File: config.mk
export PLATFORM = ihp-sg13g2
export DESIGN_NAME = drum_step_scheduler
export DESIGN_NICKNAME = d
export VERILOG_FILES = /design/src/rtl/drum_step_scheduler.sv
export SDC_FILE = /design/constraint.sdc
export NUM_CORES = 1
export LEC_CHECK = 0
export BUFFER_PORTS_ARGS = -buffer_cell sg13g2_buf_2
export CAP_MARGIN = 5
export CORE_ASPECT_RATIO = 0.75
export CORE_UTILIZATION = 60
export CTS_CLUSTER_SIZE = 6
export DETAILED_ROUTE_END_ITERATION = 12
export GPL_TIMING_DRIVEN = 0
export PLACE_DENSITY = 0.91
export SYNTH_ARGS = -nofsm -noshare
export SYNTH_HDL_FRONTEND = slang
export SYNTH_SLANG_ARGS = --single-unit
File: constraint.sdc
create_clock -name clkin -period 5.1 [get_ports clkin]
set_input_delay 0.51 -clock clkin [delete_from_list [all_inputs] [get_ports clkin]]
set_output_delay 0.51 -clock clkin [all_outputs]
set_load 0.005 [all_outputs]
File: src/rtl/drum_step_scheduler.sv
// rtl/drum_step_scheduler.sv - sample strobe divider and pattern-driven drum step sequencer
module drum_step_scheduler #(
    parameter int SAMPLE_DIV = 2084,
    parameter int TRACKS     = 4,
    parameter int STEPS      = 16,
    parameter int TEMPO_W    = 16
) (
    input  logic                                      clkin,
    input  logic                                      rstn,
    input  logic                                      run,
    input  logic [TEMPO_W-1:0]                        tempo_samples,
    input  logic                                      pat_we,
    input  logic [((TRACKS > 1) ? $clog2(TRACKS) : 1)-1:0] pat_track,
    input  logic [((STEPS > 1) ? $clog2(STEPS) : 1)-1:0]   pat_step,
    input  logic                                      pat_bit,
    output logic                                      sample_tick,
    output logic                                      step_tick,
    output logic [((STEPS > 1) ? $clog2(STEPS) : 1)-1:0]   step_idx,
    output logic [TRACKS-1:0]                         trig,
    output logic                                      playing
);

    localparam int DIV_W = (SAMPLE_DIV > 1) ? $clog2(SAMPLE_DIV) : 1;
    localparam int IDX_W = (STEPS > 1) ? $clog2(STEPS) : 1;

    typedef enum logic [1:0] {
        S_IDLE = 2'd0,
        S_ARM  = 2'd1,
        S_PLAY = 2'd2
    } state_t;

    state_t               r_state;
    state_t               w_state_nxt;
    logic [DIV_W-1:0]     r_div_cnt;
    logic                 w_sample_tick;
    logic [TEMPO_W-1:0]   r_smp_cnt;
    logic [TEMPO_W-1:0]   r_tempo_eff;
    logic [TEMPO_W-1:0]   w_tempo_clamp;
    logic                 w_step_end;
    logic                 w_step_start;
    logic [IDX_W-1:0]     r_step_idx;
    logic [IDX_W-1:0]     w_next_idx;
    logic [TRACKS-1:0]    w_column;
    logic                 r_step_tick;
    logic [TRACKS-1:0]    r_trig;
    logic [STEPS-1:0]     r_pat [TRACKS];

    // The strobe is decoded straight from the divider so it is low while reset holds the count at 0.
    assign w_sample_tick = (r_div_cnt == DIV_W'(SAMPLE_DIV - 1));

    // Zero or one sample per step would collapse the step, so the latched length never drops below 2.
    assign w_tempo_clamp = (tempo_samples < TEMPO_W'(2)) ? TEMPO_W'(2) : tempo_samples;
    assign w_step_end    = (r_smp_cnt == (r_tempo_eff - TEMPO_W'(1)));

    // ARM always launches step 0; PLAY advances and wraps naturally at the power-of-two step count.
    assign w_next_idx = (r_state == S_ARM) ? '0 : (r_step_idx + 1'b1);

    assign sample_tick = w_sample_tick;
    assign step_tick   = r_step_tick;
    assign step_idx    = r_step_idx;
    assign trig        = r_trig;
    assign playing     = (r_state == S_ARM) || (r_state == S_PLAY);

    // Free-running sample divider, independent of run.
    always_ff @(posedge clkin or negedge rstn) begin
        if (!rstn) begin
            r_div_cnt <= '0;
        end else if (w_sample_tick) begin
            r_div_cnt <= '0;
        end else begin
            r_div_cnt <= r_div_cnt + 1'b1;
        end
    end

    // FSM state register.
    always_ff @(posedge clkin or negedge rstn) begin
        if (!rstn) begin
            r_state <= S_IDLE;
        end else begin
            r_state <= w_state_nxt;
        end
    end

    // FSM next state and step-start qualification; dropping run takes priority over a step start.
    always_comb begin
        w_state_nxt  = r_state;
        w_step_start = 1'b0;
        case (r_state)
            S_IDLE: begin
                if (run) begin
                    w_state_nxt = S_ARM;
                end
            end
            S_ARM: begin
                if (!run) begin
                    w_state_nxt = S_IDLE;
                end else if (w_sample_tick) begin
                    w_step_start = 1'b1;
                    w_state_nxt  = S_PLAY;
                end
            end
            S_PLAY: begin
                if (!run) begin
                    w_state_nxt = S_IDLE;
                end else if (w_sample_tick && w_step_end) begin
                    w_step_start = 1'b1;
                end
            end
            default: begin
                w_state_nxt = S_IDLE;
            end
        endcase
    end

    // Samples elapsed within the current step; held at 0 outside PLAY.
    always_ff @(posedge clkin or negedge rstn) begin
        if (!rstn) begin
            r_smp_cnt <= '0;
        end else if (w_step_start || (r_state != S_PLAY)) begin
            r_smp_cnt <= '0;
        end else if (w_sample_tick) begin
            r_smp_cnt <= r_smp_cnt + 1'b1;
        end
    end

    // Step length is sampled only at step start so mid-step tempo edits wait for the next step.
    always_ff @(posedge clkin or negedge rstn) begin
        if (!rstn) begin
            r_tempo_eff <= '0;
        end else if (w_step_start) begin
            r_tempo_eff <= w_tempo_clamp;
        end
    end

    // Pattern column for the step about to start, read from the pre-write memory contents.
    always_comb begin
        w_column = '0;
        for (int t = 0; t < TRACKS; t++) begin
            w_column[t] = r_pat[t][w_next_idx];
        end
    end

    // Registered step outputs: one-cycle pulses one cycle after the qualifying sample strobe.
    always_ff @(posedge clkin or negedge rstn) begin
        if (!rstn) begin
            r_step_tick <= 1'b0;
            r_trig      <= '0;
            r_step_idx  <= '0;
        end else begin
            r_step_tick <= w_step_start;
            r_trig      <= w_step_start ? w_column : '0;
            if (w_step_start) begin
                r_step_idx <= w_next_idx;
            end else if (w_state_nxt == S_IDLE) begin
                r_step_idx <= '0;
            end
        end
    end

    // Pattern memory: cleared by reset, written synchronously in any state.
    always_ff @(posedge clkin or negedge rstn) begin
        if (!rstn) begin
            for (int t = 0; t < TRACKS; t++) begin
                r_pat[t] <= '0;
            end
        end else if (pat_we) begin
            r_pat[pat_track][pat_step] <= pat_bit;
        end
    end

endmodule

; Word level (Yosys, flattened, before mapping)
; Index checks and enable logic that the tools add are counted.
[word_totals]
ff_bits = 119
in_bits = 27
output_inout_bits = 11
word_cells = 67
[op_classes]
n_addsub = 4
order_cmp = 6
eq_ne = 5
n_mux = 31
bitwise = 1
n_reduce_logical = 9
[ops]
columns = cell, n
row1 = bitwise mux 64 bit, 1
row2 = 2-to-1 mux 16 bit, 4
row3 = demux 16 bit (select 2 bit), 1
row4 = adder 16 x 1 -> 16 bit (second input constant), 1
row5 = binary-select mux 1 bit (select 4 bit), 4
row6 = equality test 16 bit, 1
row7 = < comparator 16 x 2 -> 1 bit (second input constant), 1
row8 = 2-to-1 mux 4 bit, 4
row9 = subtractor 16 x 1 -> 16 bit (second input constant), 1
row10 = adder 12 x 1 -> 12 bit (second input constant), 1
row11 = equality test 12 bit (second input constant), 1
row12 = 2-to-1 mux 12 bit, 1
row13 = < comparator 4 x 5 -> 1 bit (second input constant), 2
row14 = 2-to-1 mux 1 bit, 9
row15 = 2-to-1 mux 2 bit, 4
row16 = one-hot mux 2 bit (3 select lines), 1
row17 = adder 4 x 1 -> 4 bit (second input constant), 1
row18 = demux 1 bit (select 4 bit), 1
row19 = greater-or-equal comparator 4 x 1 -> 1 bit (second input constant), 1
row20 = zero test 2 bit, 2
row21 = nonzero test 2 bit, 2
row22 = greater-or-equal comparator 3 bit (second input constant), 1
row23 = logical AND 1 bit, 3
row24 = < comparator 3 x 1 -> 1 bit (second input constant), 1
row25 = 6 further kinds, 7

; Logic depth before layout (Yosys ltp)
; Gate-level depths: netlist of the first run.
[depth]
ltp_word = 8
ltp_mapped = 11
depth_no_buf = 7

; Least setup slack after synthesis of the first run
; Ideal clock, no wire load.
[synth_timing]
path_type = reg2reg
startpoint = register r_tempo_eff[3]
endpoint = register r_smp_cnt[8]
setup_time_ns = 0.120
t_arrival_ns = 1.559
t_required_ns = 4.980
path_slack_ns = 3.421
stages_incl_launch_ff = 12
path_buffers = 4
period_less_slack_ns = 1.679
path_cell_list = dfrbpq_1 buf_8 nor4_2 nand4_1 or3_1 a221oi_1 nand4_1 buf_4 o21ai_1 buf_4 buf_16 nor2_2
[synth_via]
elab_chain_len = 8
word_cells_on_any_way = 9
classes_between = 1 x add/sub / 1 x eq/ne / 4 x mux / 3 x reduce/logical
[synth_rtl]
columns = item, line_no
row1 = start: declaration, 37  ; logic [TEMPO_W-1:0] r_tempo_eff;
row2 = start signal: assignment, 131  ; r_tempo_eff <= w_tempo_clamp;
row3 = subtractor 16 x 1 -> 16 bit *, 53  ; assign w_step_end = (r_smp_cnt == (r_tempo_eff - TEMPO_W'(1)));
row4 = equality test 16 bit *, 53
row5 = logical AND 1 bit *, 105  ; end else if (w_sample_tick && w_step_end) begin
row6 = 2-to-1 mux 1 bit *, 105
row7 = 2-to-1 mux 1 bit *, 103  ; if (!run) begin
row8 = one-hot mux 1 bit (2 select lines) *, 88  ; case (r_state)
row9 = logical OR 1 bit *, 119  ; end else if (w_step_start || (r_state != S_PLAY)) begin
row10 = 2-to-1 mux 16 bit or nonzero test 2 bit (tied branches), --
row11 = end signal: assignment, 122  ; r_smp_cnt <= r_smp_cnt + 1'b1;
row12 = end: declaration, 36  ; logic [TEMPO_W-1:0] r_smp_cnt;
; Every way passes the cells marked *; elsewhere a longest branch is shown, timed or not.
; A chain may end at the register's enable or synchronous reset.

; Final worst setup path of the first run
[layout_timing]
startpoint = register r_tempo_eff[3]
endpoint = register r_smp_cnt[14]
; Same word-level chain as after synthesis.

==> results of run 1 <==
-- report_power, final --
part	total, mW	internal (mW)	switching (mW)
clock network	1.32	0.933	0.389
logic	0.135	0.0665	0.0686
registers	1.36	1.33	0.0278
-- sequential cells by signal (all words and copies together) (netlist names) --
name and cells:
r_div_cnt 12, r_pat 64, r_smp_cnt 16, r_state 2, r_tempo_eff 16, step_idx 4, step_tick 1, trig 4
-- routing by layer --
metal | GRT usage | wire, µm
Metal2 | 0.329 | 14400
Metal4 | 0.0386 | 4920
Metal5 | 0.00350 | 432
Metal3 | 0.178 | 12600
-- area by class of cell --
cell class                      count  area, µm²  share of cell area
Buffer                             73        659              0.0438
Clock inverter                      9       49.0             0.00325
Inverter                           16       87.1             0.00579
Multi-Input combinational cell    513       6220               0.413
Timing Repair Buffer               89        702              0.0466
Sequential cell                   119       5830               0.387
Clock buffer                       49       1500              0.0999
-- per-stage QoR --
stage,hold slack (ns),cells,total power [mW]
detailed placement,0.275,810,1.49
finish,0.287,868,2.82
global placement,0.272,752,1.48
floorplan,0.258,721,1.44
global route,0.295,868,2.87
CTS,0.284,868,2.81
-- path summary, 6_finish.rpt --
path / cells after the start / to / start / slack (ns)
worst min register to register: 1 / r_div_cnt[1] / r_div_cnt[1] / 0.29
worst min-delay path: 1 / r_div_cnt[1] / r_div_cnt[1] / 0.29
max in group asynchronous: 4 / r_pat[26] / rstn / 3.99
min in group asynchronous: 2 / r_tempo_eff[8] / rstn / 0.50
worst max-delay path: 13 / r_smp_cnt[14] / r_tempo_eff[3] / 2.61
worst max register to register: 13 / r_smp_cnt[14] / r_tempo_eff[3] / 2.61
-- cells in the mapped netlist, drive strengths merged (4+ instances only) --
master / count / area [µm²]
nor3: 9 / 88.9
or3: 5 / 63.5
dfrbpq: 119 / 5830
xnor2: 22 / 319
nand4: 27 / 294
o21ai: 27 / 245
nor2b: 15 / 136
a21oi: 5 / 50.8
nand2: 60 / 435
nor2: 104 / 791
inv: 16 / 87.1
nand3: 52 / 472
or4: 4 / 58.1
and2: 9 / 81.6
a221oi: 7 / 102
buf: 73 / 659
nor4: 16 / 218
mux2: 85 / 1540
and4: 7 / 102
nand2b: 9 / 81.6
xor2: 21 / 305
or2: 4 / 36.3
mux4: 19 / 724
-- worst max-delay path: stages (launching register included) --
cell	delay [ns]
dfrbpq_1	0.17
buf_8	0.07
buf_1	0.18
nor4_2	0.25
nand4_1	0.33
or3_1	0.22
a221oi_1	0.16
nand4_1	0.16
buf_4	0.13
o21ai_1	0.13
buf_4	0.16
buf_16	0.08
buf_1	0.21
nor2_2	0.08
-- cells by family (layout without fill, tap and decap cells) --
family                 after synthesis  count (layout)  synth area share
XOR/XNOR                            43              43            0.0488
AND/OR/NAND/NOR                    326             326             0.228
buffers and inverters               89             236            0.0583
multiplexers                       104             104             0.177
flip-flops                         119             119             0.456
AO/OA/AOI/OAI                       40              40            0.0320
==> results_dict.tcl, run 1 <==
set metrics [dict create \
    arrival_ns 2.72 \
    ios 38 \
    io_buffers 31 \
    syn_to_final_growth_pct 17.6 \
    drtAntennaViolNets 0 \
    avgSynthCellArea_um2 17.7 \
    wl_per_cell_um 37.3 \
    vias 6752 \
    required_ns 5.34 \
    die_w_um 204 \
    max_cap_viol_count 0 \
    clk_pin_slew_ns 0.02 \
    hp-class "register to register" \
    fin_crit_ns 2.49 \
    rsz0062_at_grt "false" \
    taps 0 \
    grt_pass1_wl_mm 48.8 \
    synthesis.area_um2 12800 \
    synth_cell_types 34 \
    leakagePower_nw 508 \
    diodes 0 \
    yosys_warnings 1 \
    worst_pin_slew_ns 0.491 \
    hold_buffers 0 \
    avgViaCountPerCell 7.78 \
    cts_htree_levels 5 \
    cts_setup_buffers 0 \
    cts_tree "built" \
    rows 33 \
    setup-violations-final 0 \
    power_density_nw_per_um2 187 \
    timing.fmax_ghz 0.402 \
    syn_inst 721 \
    place_congestion 0.491 \
    final_util 0.718 \
    mostFrequentLayoutCells "dfrbpq_1, buf_1, nor2_1, mux2_1, nand2_1" \
    final_common_cell "dfrbpq_1" \
    final.period_utilization 0.487 \
    routed_wl_mm 32.3 \
    skew_ns 0.00984 \
    drive_gt1_frac 0.130 \
    clk_latency_ns 0.37 \
    start_util 0.611 \
    fp.coreArea_um2 21000 \
    cts_sinks 119 \
    criticalPathCategory "register to register" \
    cp-end-kind "register" \
    nFillCells 752 \
    place_area_um2 13500 \
    drtIter0Drc 684 \
    drtPass1Iterations 5 \
    drv_fanout 1 \
    die_area_um2 32900 \
    ir_worst_vdd_mv 3.33 \
    numCtsBuffers 49 \
    cts_resized 0 \
    finalNetCount 888 \
    violations "max-fanout violations" \
    grt_overflow 0 \
    worst_slack_ns 2.61 \
    dp_hpwl_mm 20.2 \
    setup_tns_ns 0 \
    grt_max_degree 17 \
    cp-start-kind "register" \
    ys_ff_latch 119 \
    clockRootBuffer "buf_8" \
    clockBufferDepth 3 \
    ys_seq_area_frac 0.456 \
    outcome "finished with violations" \
    grt_pass1_vias 6562 \
    final_area_um2 15100 \
    antenna_found_initial 0 \
    grt_usage 0.131 \
    finalHoldViolCount 0 \
    drv_slew 0 \
    syn-num-nets 748 \
    synthFlopType "dfrbpq_1" \
    place_ws_ns 2.75 \
    slew_headroom 0.804 \
    crit_fanout 8 \
    die_h_um 161 \
    drcViolationCount 0 \
]
(Power assumes the default switching activity.)
==> run 2, diff against run 1 <==
CORE_UTILIZATION = 55   (was 60)
PLACE_DENSITY = 0.88   (was 0.91)
clock period = 2 ns   (was 5.1 ns; I/O delays follow)
==> results_dict.tcl, run 2 (synthesized netlist as in run 1, its figures left out) <==
set metrics [dict create \
    fin_crit_ns 1.94 \
    ios 38 \
    hold_buffers 0 \
    required_ns 2.23 \
    drtPass1Iterations 5 \
    metal4_length_mm 1.63 \
    place_congestion 0.479 \
    numCtsBuffers 49 \
    drv_fanout 1 \
    largest_register_ffs 64 \
    avgViaCountPerCell 6.80 \
    mostFrequentLayoutCells "dfrbpq_1, buf_1, nor2_1, mux2_1, nand2_1" \
    finalHoldViolCount 0 \
    drv_slew 0 \
    rows 34 \
    grt_pass1_wl_mm 41.5 \
    skew_ns 0.0250 \
    top_regs "r_pat x64, r_smp_cnt x16, r_tempo_eff x16" \
    io_buffers 31 \
    final_area_um2 15300 \
    grt_overflow 0 \
    grt_max_degree 17 \
    wl_per_cell_um 30.1 \
    drcViolationCount 0 \
    cp-start-kind "register" \
    final_common_cell "dfrbpq_1" \
    cts_tree "built" \
    leakagePower_nw 578 \
    die_area_um2 35300 \
    finalNetCount 891 \
    drtAntennaViolNets 0 \
    dp_hpwl_mm 18.9 \
    clk_latency_ns 0.38 \
    cts_htree_levels 5 \
    arrival_ns 2.17 \
    place_area_um2 13500 \
    metal2_length_mm 12.1 \
    worst_slack_ns 0.0646 \
    crit_fanout 8 \
    drtIter0Drc 483 \
    place_ws_ns -0.346 \
    power_density_nw_per_um2 465 \
    worst_pin_slew_ns 0.441 \
    setup-violations-final 0 \
    vias 5926 \
    outcome "finished with violations" \
    grt_usage 0.101 \
    max_cap_viol_count 0 \
    start_util 0.567 \
    routed_wl_mm 26.3 \
    drive_gt1_frac 0.150 \
    die_h_um 167 \
    fp.coreArea_um2 22600 \
    diodes 0 \
    top_register "r_pat" \
    slew_headroom 0.824 \
    wl_metal3_mm 12.4 \
    criticalPathCategory "register to register" \
    timing.fmax_ghz 0.517 \
    final.period_utilization 0.968 \
    ir_worst_vdd_mv 5.68 \
    cts_sinks 119 \
    cp-end-kind "register" \
    syn_to_final_growth_pct 19.5 \
    grt_pass1_vias 6188 \
    hp-class "input port to register" \
    violations "max-fanout violations" \
    clockBufferDepth 3 \
    clk_pin_slew_ns 0.02 \
    taps 0 \
    antenna_found_initial 0 \
    clockRootBuffer "buf_8" \
    die_w_um 211 \
]
[run 2: cell count changes in the layout (fill, tap and decap cells not counted), sizes merged]
cell / before / now
buf: 211 / 214
[run 2: path summary, 6_finish.rpt]
path                                start              end  slack (ns)  depth (start not counted)
min in group asynchronous            rstn   r_tempo_eff[9]        0.15                          2
setup / recovery           r_tempo_eff[3]  r_tempo_eff[10]        0.06                         11
hold / removal                        run      step_idx[0]        0.05                          3
max in group asynchronous            rstn        r_pat[29]        1.04                          5
hold reg to reg              r_div_cnt[0]     r_div_cnt[1]        0.27                          1
setup reg to reg           r_tempo_eff[3]  r_tempo_eff[10]        0.06                         11
[run 2: power by group]
part	total (mW)	internal, mW	switching (mW)
logic	0.326	0.171	0.155
registers	3.46	3.40	0.0613
clock network	3.32	2.38	0.945
[run 2: layout make-up]
class / count / area [µm²]
fillers: 976 / 7280
multi-input cells: 513 / 6260
flip-flops and latches: 119 / 5830
clock buffers: 49 / 1500
repair buffers: 94 / 907
plain buffers: 71 / 651
inverters: 16 / 92.5
clock inverters: 9 / 49.0
[run 2: critical path: stages (launching register included)]
cell and delay (ns):
dfrbpq_2 0.20, buf_16 0.09, or4_1 0.21, or4_1 0.20
or4_1 0.18, a221oi_1 0.18, nand4_1 0.19, buf_4 0.13
buf_4 0.09, buf_8 0.09, mux2_1 0.13, nand4_1 0.10
[run 2: through the flow]
stage	instances	setup TNS [ns]	power, mW	hold WS, ns	util
after floorplan	721	0	3.66	0.258	-
after global placement	752	0	3.77	0.272	0.579
after detailed placement	808	-7.12	3.79	0.272	0.597
after CTS	870	0	7.11	0.0517	0.669
after global routing	871	-0.989	7.31	0.00124	0.677
final	871	0	7.11	0.0458	0.677
[run 2: routing by layer]
| layer | vias to the layer above | global-route usage | share of wire |
|---|---|---|---|
| Metal5 | - | 0 | 0.0049 |
| Metal2 | 2732 | 0.234 | 0.46 |
| Metal1 | 2907 | - | - |
| Metal3 | 275 | 0.173 | 0.47 |
| Metal4 | 12 | 0.00314 | 0.062 |
[run 2: timing repair]
item	CTS	global route
cloned	0	0
resized for setup	13	25
setup endpoints to repair	39	37
setup buffers	4	4
pin swaps	2	10
